### config.mk
export PLATFORM = ihp-sg13g2
export DESIGN_NAME = instruction_fetch
export DESIGN_NICKNAME = d
export VERILOG_FILES = /design/src/rtl/instruction_fetch.sv
export SDC_FILE = /design/constraint.sdc
export NUM_CORES = 1
export LEC_CHECK = 0
export BUFFER_PORTS_ARGS = -buffer_cell sg13g2_buf_2
export CAP_MARGIN = 40
export CORE_UTILIZATION = 50
export DETAILED_ROUTE_END_ITERATION = 8
export GPL_ROUTABILITY_DRIVEN = 0
export GPL_TIMING_DRIVEN = 0
export PLACE_DENSITY = 0.76
export REMOVE_ABC_BUFFERS = 1
export SYNTH_ARGS = -nofsm -noshare
export SYNTH_HDL_FRONTEND = slang
export SYNTH_SLANG_ARGS = --single-unit
export TNS_END_PERCENT = 30
### constraint.sdc
create_clock -name clk -period 4.2 [get_ports clk]
set_input_delay 0.42 -clock clk [delete_from_list [all_inputs] [get_ports clk]]
set_output_delay 0.42 -clock clk [all_outputs]
set_load 0.005 [all_outputs]
### src/rtl/instruction_fetch.sv
// instruction_fetch: PC owner issuing credit-limited imem fetches into an in-order queue feeding IF/ID, with stall and redirect flush
module instruction_fetch #(
  parameter int QDEPTH = 2,
  parameter logic [31:0] RESET_PC = 32'h0000_0000,
  parameter logic [31:0] NOP_INSTR = 32'h0000_0013
) (
  input  logic        clk,
  input  logic        rst,
  input  logic        stall,
  input  logic        redirect_valid,
  input  logic [31:0] redirect_target,
  output logic        imem_req,
  output logic [31:0] imem_addr,
  input  logic        imem_ready,
  input  logic        imem_rvalid,
  input  logic [31:0] imem_rdata,
  output logic [31:0] IF_instruction,
  output logic [31:0] IF_pcplus4,
  output logic        IF_valid
);
  localparam int CW = $clog2(QDEPTH + 1);
  localparam int AW = QDEPTH > 1 ? $clog2(QDEPTH) : 1;
  logic [31:0] pc, resp_pc, tgt;
  logic [31:0] q_ins [QDEPTH];
  logic [31:0] q_pc [QDEPTH];
  logic [AW-1:0] rd, wr;
  logic [CW-1:0] cnt, o, d;
  logic accept, discard, push, pop;
  assign imem_req = !redirect_valid && (({1'b0, o} + {1'b0, cnt}) < (CW + 1)'(QDEPTH));
  assign imem_addr = pc;
  assign accept = imem_req && imem_ready;
  assign discard = imem_rvalid && (d != '0 || redirect_valid);
  assign push = imem_rvalid && !discard;
  assign pop = !redirect_valid && !stall && cnt != '0;
  assign tgt = redirect_target & ~32'd3;
  always_ff @(posedge clk) begin
    if (push) begin
      q_ins[wr] <= imem_rdata;
      q_pc[wr] <= resp_pc;
    end
  end
  always_ff @(posedge clk) begin
    if (rst) begin
      pc <= RESET_PC;
      resp_pc <= RESET_PC;
      rd <= '0;
      wr <= '0;
      cnt <= '0;
      o <= '0;
      d <= '0;
      IF_instruction <= NOP_INSTR;
      IF_pcplus4 <= '0;
      IF_valid <= 1'b0;
    end else begin
      o <= o + CW'(accept) - CW'(imem_rvalid);
      if (redirect_valid) begin
        pc <= tgt;
        resp_pc <= tgt;
        rd <= '0;
        wr <= '0;
        cnt <= '0;
        d <= o - CW'(imem_rvalid);
        IF_instruction <= NOP_INSTR;
        IF_pcplus4 <= '0;
        IF_valid <= 1'b0;
      end else begin
        if (accept) pc <= pc + 32'd4;
        if (push) begin
          resp_pc <= resp_pc + 32'd4;
          wr <= wr == AW'(QDEPTH - 1) ? '0 : wr + 1'b1;
        end
        if (pop) rd <= rd == AW'(QDEPTH - 1) ? '0 : rd + 1'b1;
        d <= d - CW'(discard);
        cnt <= cnt + CW'(push) - CW'(pop);
        if (!stall) begin
          IF_instruction <= pop ? q_ins[rd] : NOP_INSTR;
          IF_valid <= pop;
          if (pop) IF_pcplus4 <= q_pc[rd] + 32'd4;
        end
      end
    end
  end
endmodule

## Word-level counts from Yosys, hierarchy flattened

Memories as Yosys holds them, arrays and structs flattened. A register that Yosys moved wholly into a read port is not among the register bits.
Index checks and enable logic that the tools add are counted.

| word-level totals | value |
|---|---|
| memories kept | 2 |
| output and inout bits | 98 |
| word-level logic and storage cells | 58 |
| bits of input ports | 70 |
| register bits after elaboration | 137 |
| RAM bits | 128 |

Memory list:

| memory | words | bits a word | read ports | clocked after Yosys merged registers in | wr ports | line | RTL |
|---|---|---|---|---|---|---|---|
| q_ins | 2 | 32 | 1 | 1 | 1 | 24 | `logic [31:0] q_ins [QDEPTH];` |
| q_pc | 2 | 32 | 1 | 1 | 1 | 25 | `logic [31:0] q_pc [QDEPTH];` |

| operators by class | value |
|---|---|
| add/subtract/negate cells | 12 |
| bitwise operators | 1 |
| mux-type cells | 14 |
| order comparisons | 1 |
| reduce and logical (&&, ||, !) cells | 16 |

Operators by type and width:

| cell | count |
|---|---|
| 32-bit 2-to-1 mux | 5 |
| 32-bit by 3-bit adder with 32-bit output (second input constant) | 3 |
| 1-bit 2-to-1 mux | 8 |
| 2-bit nonzero test | 4 |
| 2-bit by 1-bit subtractor with 2-bit output | 4 |
| 1-bit logical AND | 6 |
| 2-bit by 1-bit adder with 2-bit output | 2 |
| 2-bit by 2-bit adder with 3-bit output | 1 |
| 1-bit zero test | 3 |
| 3-bit by 2-bit less-than comparator with 1-bit output (second input constant) | 1 |
| 1-bit adder (second input constant) | 2 |
| 2-bit 2-to-1 mux | 1 |
| 2-bit AND reduction | 1 |
| 2-bit OR reduction | 1 |
| 1-bit logical OR | 1 |
| 1-bit inverter | 1 |

## Logic depth before layout (Yosys ltp)

Gate-level depths: netlist of run 1.

| depth | value |
|---|---|
| depth after elaboration | 7 |
| gate-level depth with buffers | 10 |
| gate-level depth less buffers | 6 |

## Worst setup path after synthesis of run 1

No wires, ideal clock.

| timing | value |
|---|---|
| kind | input -> register |
| start | input redirect_valid |
| end | register pc[30], in the netlist imem_addr[30] |
| library setup time | 126 ps |
| stages on the path | 8 |
| setup slack | 2643 ps |
| path buffers | 2 |
| arrival | 1431 ps |
| data required time | 4074 ps |
| path through | buf_4 > nor3_1 > nand3_1 > buf_1 > nor4_2 > nand4_1 > mux2_1 > a21oi_2 |

| between the ends | value |
|---|---|
| cells in the longest elaborated chain, start to end | 4 |
| elaborated cells between the ends (all ways) | 5 |
| classes of those cells | mux (1); reduce/logical (4) |

Ends and longest elaborated chain:

| what | line | RTL |
|---|---|---|
| start: declaration | 10 | `input logic redirect_valid,` |
| 1-bit zero test | 29 | `assign imem_req = !redirect_valid && (({1'b0, o} + {1'b0, cnt}) < (CW + 1)'(QDEPTH));` |
| 1-bit logical AND | 29 |  |
| 1-bit logical AND | 31 | `assign accept = imem_req && imem_ready;` |
| 2-bit nonzero test (no source line) | n/a |  |
| end signal: assignment | 57 | `pc <= tgt;` |
| end signal: assignment | 67 | `if (accept) pc <= pc + 32'd4;` |
| end: declaration | 23 | `logic [31:0] pc, resp_pc, tgt;` |

Several ways; a longest one is shown, not always the timed one.
A chain may end at the register's enable or synchronous reset.

==> results of run 1 <==
==> flip-flops by register name (all words and copies together), names as in the netlist, named ones only <==
register / cells
q_ins: 64
imem_addr: 30
wr: 1
cnt: 2
resp_pc: 30
IF_valid: 1
IF_instruction: 32
d: 2
q_pc: 60
o: 2
IF_pcplus4: 30
rd: 1
==> worst reg2reg max path: stages, from the launching register on <==
cell and delay, ps:
dfrbpq_1 190, buf_1 160, buf_1 160, buf_1 200, buf_1 210, and2_1 140
nand4_1 120, a221oi_1 380, buf_1 270, buf_1 200, nand3_1 130, a221oi_1 180
a21o_1 100
==> cell families after synthesis <==
kind of cell,count (synthesis)
and+or+nand+nor,408
buffers and inverters,125
AOI/OAI and AO/OA,200
DFF,256
other,2
xor gates and xnor gates,51
muxes,181
==> where the power goes <==
part | switching [mW] | internal (mW)
Sequential | 0.125 | 3.67
Combinational | 0.246 | 0.281
Clock | 0.686 | 1.26
==> layout make-up <==
type | instances | area, um2
Clock buffer | 41 | 1660
Multi-Input combinational cell | 840 | 9610
Tie cell | 260 | 1890
Fill cell | 2247 | 17400
Timing Repair Buffer | 270 | 2250
Sequential cell | 256 | 12500
Inverter | 20 | 111
==> metal layers <==
layer	track usage	share of wire	vias up
Metal1	-	-	5164
Metal2	0.245	0.52	4507
Metal3	0.159	0.45	174
Metal4	0.000835	0.022	0
Metal5	0	0	-
==> synth_stat cells (9+ instances only) <==
cell type,n
inv_1,19
a22oi_1,46
and2_1,34
nand2_1,116
xor2_1,21
nor2b_1,18
nor4_1,10
a221oi_1,9
and3_1,11
dfrbpq_1,256
xnor2_1,30
and4_1,14
nand2b_1,16
nor3_1,20
a21oi_1,79
mux2_1,181
buf_2,18
nand3_1,39
buf_1,81
nor2_1,82
o21ai_1,58
nand4_1,25
==> worst min path at each step <==
stage / from / depth (start not counted) / to / slack [ps]
6_report: IF_pcplus4[21] / 2 / IF_pcplus4[21] / 280
5_1_grt: redirect_target[18] / 3 / imem_addr[18] / 290
4_1_cts: IF_pcplus4[28] / 2 / IF_pcplus4[28] / 280
3_5_place_dp: IF_pcplus4[28] / 2 / IF_pcplus4[28] / 270
3_3_place_gp: IF_pcplus4[10] / 2 / IF_pcplus4[10] / 270
2_1_floorplan: IF_pcplus4[28] / 2 / IF_pcplus4[28] / 270
==> through the flow <==
step | hold slack, ps | utilization | power [mW] | cells
6_report | 281 | 0.618 | 6.27 | 1687
5_1_grt | 293 | 0.618 | 6.46 | 1687
4_1_cts | 281 | 0.618 | 6.29 | 1687
3_5_place_dp | 274 | 0.581 | 4.33 | 1646
3_3_place_gp | 273 | 0.564 | 4.32 | 1537
2_1_floorplan | 268 | - | 4.16 | 1376
==> out/results.ini, run 1 <==
[critical_path]
critPathTopFamily=buffers and inverters
worstSetupPathDepth=12
worst_ep_required_time_ps=4370
cp-end-kind=register
crit_top_cell=buf_1
timing.rr.end=IF_pcplus4[14]
max_stage_delay_ps=380
rr_worst_depth=12
path_buf_inv=6
start_kind=register
arrival_ps=2720
worstPathCellList=buf_1 -> buf_1 -> buf_1 -> buf_1 -> and2_1 -> nand4_1 -> a221oi_1 -> buf_1 -> buf_1 -> nand3_1 -> a221oi_1 -> a21o_1
cpMaxStageDelayCell=a221oi_1
cp_max_fo=8
crit_type=register to register
reg2reg_slack_ps=1650
endpoint=IF_pcplus4[14]

[sta]
tns_ps=0
setup_viol=0
hold_viol=0
setup_ws_ps=1650
period_minus_slack_ps=2550
drv_fanout=0
min_period_over_period=0.607
worstMarginPinSlew_ps=445
slew_headroom=0.823
rsz0062_at_grt=no
max_freq_mhz=392
maxSlewViolCount=0
skew_ps=10.2

[synth]
ys.flop_type=dfrbpq_1
syn_area_um2=23100
muxShareOfSynthArea=0.142
yosysSeqAreaShare=0.543
synth.avg_cell_area_um2=18.9
synth-seq-cells=256
synth.top_cell.area_share=0.543
yosys.area_share.simple=0.156
synth_top_area_cell=dfrbpq_1
synth_cell_types=34
synth_compound_area_frac=0.0855
synth_area_leaders=dfrbpq_1 54%, mux2_1 14%, nand2_1 3.6%, a21oi_1 3.1%, nor2_1 2.6%
synth_cells=1223
synth_comb_area_leader=simple AND/OR/NAND/NOR gates
yosys_warnings=1
synth_xor_area_frac=0.0320

[clock_tree]
cts_hold_buf=0
clock-sinks=256
cts_buffer_depth=3
cts_tree=built
ctsRootBufferMaster=buf_8
htree_num_levels=3
worstSkewPairLatency_ps=290
cts_buffers=41
cts_setup_buffers=0
clk_pin_slew_ps=20
cts_resized=0

[finish]
final_cell_area_um2=28100
diodes=0
layout-drive-gt1-share=0.123
syn_to_final_growth_pct=21.4
final_cell_mix=256 x dfrbpq_1, 256 x tiehi, 181 x mux2_1
final_nets=1759

[routing]
wl_metal4_mm=1.06
routed_wl_mm=47.3
drc=0
wl_metal2_mm=24.8
num_vias=9845
initialDrtViolationCount=608
antenna_left=0
dr.pass1.iters=5
wl_metal3_mm=21.4
vias_per_cell=5.84
wl_per_cell_um=28.0

[status]
status=finished, final reports clean

[floorplanning]
initial_core_util=0.509
dieArea_um2=62500
io_pins=168
die_h_um=250
coreArea_um2=45400
rows=56
die_x_um=250
tap_cells=0

[global_routing]
gr-usage-all-layers=0.0993
grt_pass1_wl_mm=72.7
antenna_found_initial=0
grt_overflow=0
grt_pass1_vias=10300
grt_start_max_net_pins=9

[power_and_ir_drop]
max-vdd-ir-drop_v=0.00326
p_leak_nw=1250
power_density_nw_per_um2=224

[place]
port_buffers=161
place_area_um2=26400
dp_hpwl_mm=36.6
pre_cts_ws_ps=1480

[min_path]
hold_class=register to register

[job]
maxCapViolCount=0

Note: power is estimated with default switching activity, not from simulation.
==> run 2: changes to the inputs <==
--- a/config.mk
+++ b/config.mk
@@ -11,7 +11,7 @@
 export DETAILED_ROUTE_END_ITERATION = 8
 export GPL_ROUTABILITY_DRIVEN = 0
 export GPL_TIMING_DRIVEN = 0
-export PLACE_DENSITY = 0.76
+export PLACE_DENSITY = 0.79
 export REMOVE_ABC_BUFFERS = 1
 export SYNTH_ARGS = -nofsm -noshare
 export SYNTH_HDL_FRONTEND = slang
==> constraint.sdc (replaced) <==
create_clock -name clk -period 2.29 [get_ports clk]
set_input_delay 0.229 -clock clk [delete_from_list [all_inputs] [get_ports clk]]
set_output_delay 0.229 -clock clk [all_outputs]
set_load 0.005 [all_outputs]
==> out/results.ini, run 2 (synthesized netlist as in run 1, its figures left out) <==
[critical_path]
cp_max_fo=8  ; unchanged
cpMaxStageDelayCell=buf_1
start_kind=primary input
rr_worst_depth=10  ; -2
arrival_ps=2280  ; -440 ps
crit_top_cell=buf_1
max_stage_delay_ps=240  ; -140 ps
worstPathCellList=buf_2 -> buf_1 -> buf_1 -> buf_1 -> nor3_1 -> and3_1 -> buf_1 -> buf_1 -> nor2_1 -> buf_1 -> a21o_1 -> a221oi_1 -> nor2_1
worst_ep_required_time_ps=2450  ; -1920 ps
crit_type=primary input to register
cp-end-kind=register

[sta]
max_freq_mhz=472
slew_headroom=0.818  ; -0.00490
tns_ps=0  ; unchanged
maxSlewViolCount=0  ; unchanged
skew_ps=4.43  ; -5.72 ps
hold_viol=0  ; unchanged
setup_ws_ps=172  ; -1480 ps
worstMarginPinSlew_ps=457  ; +12.3 ps
min_period_over_period=0.925
drv_fanout=0  ; unchanged
period_minus_slack_ps=2120
setup_viol=0  ; unchanged
rsz0062_at_grt=no

[min_path]
hold_class=primary input to register
whs_path_depth=2  ; unchanged

[global_routing]
grt_overflow=0  ; unchanged
grt_start_max_net_pins=9  ; unchanged
antenna_found_initial=0  ; unchanged
grt_pass1_vias=10200  ; -0.53%
grt_pass1_wl_mm=71.6  ; -1.5%
gr-usage-all-layers=0.0977  ; -0.00153

[routing]
num_vias=9814  ; -0.31%
wl_per_cell_um=27.6  ; -1.7%
antenna_left=0  ; unchanged
initialDrtViolationCount=625  ; +2.8%
vias_per_cell=5.81  ; -0.49%
dr.pass1.iters=4  ; -1
routed_wl_mm=46.6  ; -1.5%
drc=0  ; unchanged

[finish]
final_nets=1762  ; +0.17%
utilization=0.618  ; about the same
nFillCells=2269  ; +0.98%
final_cell_mix=256 x dfrbpq_1, 256 x tiehi, 181 x mux2_1
syn_to_final_growth_pct=21.5  ; about the same
diodes=0  ; unchanged
largest_reg_flops=64  ; unchanged
layout-drive-gt1-share=0.125  ; +0.00156
reg_top3=q_ins (64), q_pc (60), IF_instruction (32)
largest_register=q_ins

[floorplanning]
die_x_um=250  ; unchanged
tap_cells=0  ; unchanged
coreArea_um2=45400  ; unchanged
die_h_um=250  ; unchanged
dieArea_um2=62500  ; unchanged
initial_core_util=0.509  ; unchanged
io_pins=168  ; unchanged
rows=56  ; unchanged

[power_and_ir_drop]
max-vdd-ir-drop_v=0.00759  ; +130%
power.total_mw=11.5  ; +83%
power_density_nw_per_um2=410  ; +83%
p_leak_nw=1240  ; -0.65%

[clock_tree]
htree_num_levels=3  ; unchanged
clock-sinks=256  ; unchanged
cts_buffers=41  ; unchanged
cts_tree=built
cts_hold_buf=0  ; unchanged
worstSkewPairLatency_ps=290  ; about the same
cts_buffer_depth=3  ; unchanged
ctsRootBufferMaster=buf_8
clk_pin_slew_ps=20  ; about the same

[place]
pre_cts_ws_ps=-196  ; -1670 ps
dp_hpwl_mm=36.3  ; -0.66%
port_buffers=161  ; unchanged

[status]
status=finished, final reports clean

[job]
maxCapViolCount=0  ; unchanged

[run 2: final timing paths]
kind	start	to	slack, ps
worst max-delay path	redirect_valid	imem_addr[16]	170
worst min-delay path	imem_rdata[16]	q_ins[0][16]	140
worst max register to register	register	IF_pcplus4[14]	230
worst min register to register	IF_pcplus4[12]	IF_pcplus4[12]	290
[run 2: report_power, final]
group | total [mW] | internal, mW | switching [mW]
Clock | 3.58 | 2.32 | 1.27
Combinational | 0.965 | 0.515 | 0.450
Sequential | 6.96 | 6.73 | 0.224
Total | 11.5 | 9.56 | 1.94
[run 2: cell type report]
class	instances	area, um2	area share
tie	260	1890	0.0672
inverter	20	111	0.00394
multi-input combinational	840	9610	0.342
sequential	256	12500	0.446
timing repair buffer	273	2280	0.0811
clock buffer	41	1660	0.0592
[run 2: critical path, delay by kind of cell]
kind	cells	cell delay (ps)
buffers and inverters	7	1200
AND/OR/NAND/NOR	4	550
AO/OA/AOI/OAI	2	280
[run 2: per-stage QoR]
step                      hold WS [ps]  instance area (um2)  instances
after floorplan                    268                24100       1376
after global placement             275                25600       1537
after detailed placement           279                26400       1649
after CTS                         97.5                28100       1691
after global routing              96.9                28100       1690
final                              138                28100       1690
[run 2: layer usage]
metal / vias up / GRT usage / routed length (um)
Metal2: 4414 / 0.236 / 23800
Metal5: - / 0 / 6
Metal1: 5162 / - / -
Metal3: 234 / 0.160 / 21300
Metal4: 4 / 0.00285 / 1400
[run 2: what timing repair did]
action,in CTS,in global routing
pin swaps,1,0
gates resized for setup,0,3
setup buffers,1,0
setup endpoints to repair,9,9
==> run 3: changes to the inputs <==
--- a/config.mk
+++ b/config.mk
@@ -7,7 +7,9 @@
 export LEC_CHECK = 0
 export BUFFER_PORTS_ARGS = -buffer_cell sg13g2_buf_2
 export CAP_MARGIN = 40
+export CORE_MARGIN = 17
 export CORE_UTILIZATION = 50
+export CTS_CLUSTER_DIAMETER = 80
 export DETAILED_ROUTE_END_ITERATION = 8
 export GPL_ROUTABILITY_DRIVEN = 0
 export GPL_TIMING_DRIVEN = 0
@@ -16,4 +18,4 @@
 export SYNTH_ARGS = -nofsm -noshare
 export SYNTH_HDL_FRONTEND = slang
 export SYNTH_SLANG_ARGS = --single-unit
-export TNS_END_PERCENT = 30
+export TNS_END_PERCENT = 10
==> out/results.ini, run 3 (synthesized netlist as in run 1, its figures left out) <==
[sta]
maxSlewViolCount=0  ; unchanged
rsz0062_at_grt=no
period_minus_slack_ps=2100  ; -17.2 ps
min_period_over_period=0.917  ; -0.00752
tns_ps=0  ; unchanged
setup_viol=0  ; unchanged
drv_fanout=0  ; unchanged
skew_ps=6.36  ; +1.93 ps
setup_ws_ps=189  ; +17.2 ps
slew_headroom=0.825  ; +0.00694
worstMarginPinSlew_ps=440  ; -17.4 ps
hold_viol=0  ; unchanged
max_freq_mhz=476  ; +0.82%
fin_hold_ws_ps=134  ; -4.37 ps

[finish]
diodes=0  ; unchanged
syn_to_final_growth_pct=21.7
layout.area.seq_um2=12500  ; unchanged
utilization=0.619  ; +0.000679
largest_register=q_ins
reg_top3=q_ins (64), q_pc (60), IF_instruction (32)
final_nets=1764  ; +0.11%
largest_reg_flops=64  ; unchanged
layout-drive-gt1-share=0.126  ; +0.00163
final_cell_mix=256 x dfrbpq_1, 256 x tiehi, 181 x mux2_1
multi_input_area_um2=9610  ; unchanged
nFillCells=2250  ; -0.84%

[routing]
num_vias=9870  ; +0.57%
drc=0  ; unchanged
top_layer=Metal4
antenna_left=0  ; unchanged
wl_metal2_mm=24.5  ; +2.7%
wl_metal3_mm=21.4  ; +0.36%
dr.pass1.iters=4  ; unchanged
routed_wl_mm=47.4  ; +1.9%
wl_metal4_mm=1.55  ; +11%
initialDrtViolationCount=524  ; -16%
vias_per_cell=5.83  ; +0.45%
wl_per_cell_um=28.0  ; +1.7%

[critical_path]
cp-end-kind=register
crit_type=register to register
cp_max_fo=8  ; unchanged
max_stage_delay_ps=260  ; +20 ps
worstPathCellList=buf_1 -> buf_1 -> buf_2 -> buf_2 -> and2_1 -> nand4_1 -> a221oi_1 -> buf_4 -> buf_4 -> and2_1 -> a221oi_1 -> o21ai_1
arrival_ps=2260  ; -20 ps
worst_ep_required_time_ps=2450  ; about the same
cpMaxStageDelayCell=a221oi_1
start_kind=register

[global_routing]
grt_overflow=0  ; unchanged
grt_pass1_vias=10400  ; +1.6%
gr-usage-all-layers=0.100  ; +0.00237
antenna_found_initial=0  ; unchanged
grt_start_max_net_pins=9  ; unchanged
grt_pass1_wl_mm=72.7  ; +1.6%

[clock_tree]
clk_pin_slew_ps=30  ; about the same
cts_buffers=41  ; unchanged
clock-sinks=256  ; unchanged
worstSkewPairLatency_ps=290  ; about the same
htree_num_levels=3  ; unchanged
cts_hold_buf=0  ; unchanged
ctsRootBufferMaster=buf_8
cts_tree=built
cts_buffer_depth=3  ; unchanged

[power_and_ir_drop]
switching_share=0.169  ; +0.000261
p_int_mw=9.56  ; about the same
power_density_nw_per_um2=409  ; about the same
max-vdd-ir-drop_v=0.00660  ; -13%
p_sw_mw=1.94  ; +0.19%
p_comb_frac=0.084  ; about the same
clockPowerShare=0.311  ; about the same
p_leak_nw=1250  ; +0.48%
power_frac_seq=0.605  ; about the same

[floorplanning]
die_h_um=249  ; -0.40%
rows=56  ; unchanged
coreArea_um2=45400  ; unchanged
dieArea_um2=62000  ; -0.80%
initial_core_util=0.509  ; unchanged
die_x_um=249  ; -0.40%
tap_cells=0  ; unchanged
io_pins=168  ; unchanged

[place]
port_buffers=161  ; unchanged
pre_cts_ws_ps=-267  ; -71.5 ps
dp_hpwl_mm=36.9  ; +1.6%

[min_path]
hold_class=primary input to register

[status]
status=finished, final reports clean

[job]
maxCapViolCount=0  ; unchanged

run 3: area by class of cell:
cell class / count / share of cell area
tie cells: 260 / 0.0671
multi-input cells: 840 / 0.342
clock buffers: 41 / 0.0592
inverters: 20 / 0.00394
repair buffers: 275 / 0.0821
flip-flops and latches: 256 / 0.446
run 3: path summary, 6_finish.rpt:
check                           slack [ps]             end                 from  cells past startpoint
worst min-delay path                   130     resp_pc[23]  redirect_target[23]                      3
worst max-delay path                   190  IF_pcplus4[24]             register                     12
worst max register to register         190  IF_pcplus4[24]             register                     12
worst min register to register         280  IF_pcplus4[21]       IF_pcplus4[21]                      2
run 3: power groups by stage:
stage	registers, mW	clock network (mW)	logic (mW)
global placement	6.98	0	0.944
global route	7.00	3.77	1.07
detailed placement	7.01	0	0.947
finish	6.96	3.58	0.968
CTS	6.96	3.62	0.958
floorplan	6.93	0	0.703
run 3: worst max-delay path: cells and delay by family, from the launching register on:
family | cells | cell delay, ps
buffers and inverters | 6 | 870
DFF | 1 | 170
and+or+nand+nor | 3 | 430
AOI/OAI and AO/OA | 3 | 490
run 3: timing repair:
action,4_1_cts,5_1_grt
setup buffers,1,1
resized for setup,2,4
pin swaps,1,1
endpoints found under the setup margin,20,9
run 3: metal layers:
| metal | track usage | up-vias |
|---|---|---|
| Metal5 | 0 | - |
| Metal2 | 0.246 | 4467 |
| Metal4 | 0.00322 | 0 |
| Metal3 | 0.160 | 228 |
| Metal1 | - | 5175 |
run 3: per-stage QoR:
step	cells	area, um2	power, mW
after floorplan	1376	24100	7.63
after global placement	1537	25600	7.92
after detailed placement	1649	26400	7.95
after CTS	1691	28100	11.5
after global routing	1692	28100	11.8
final	1692	28100	11.5
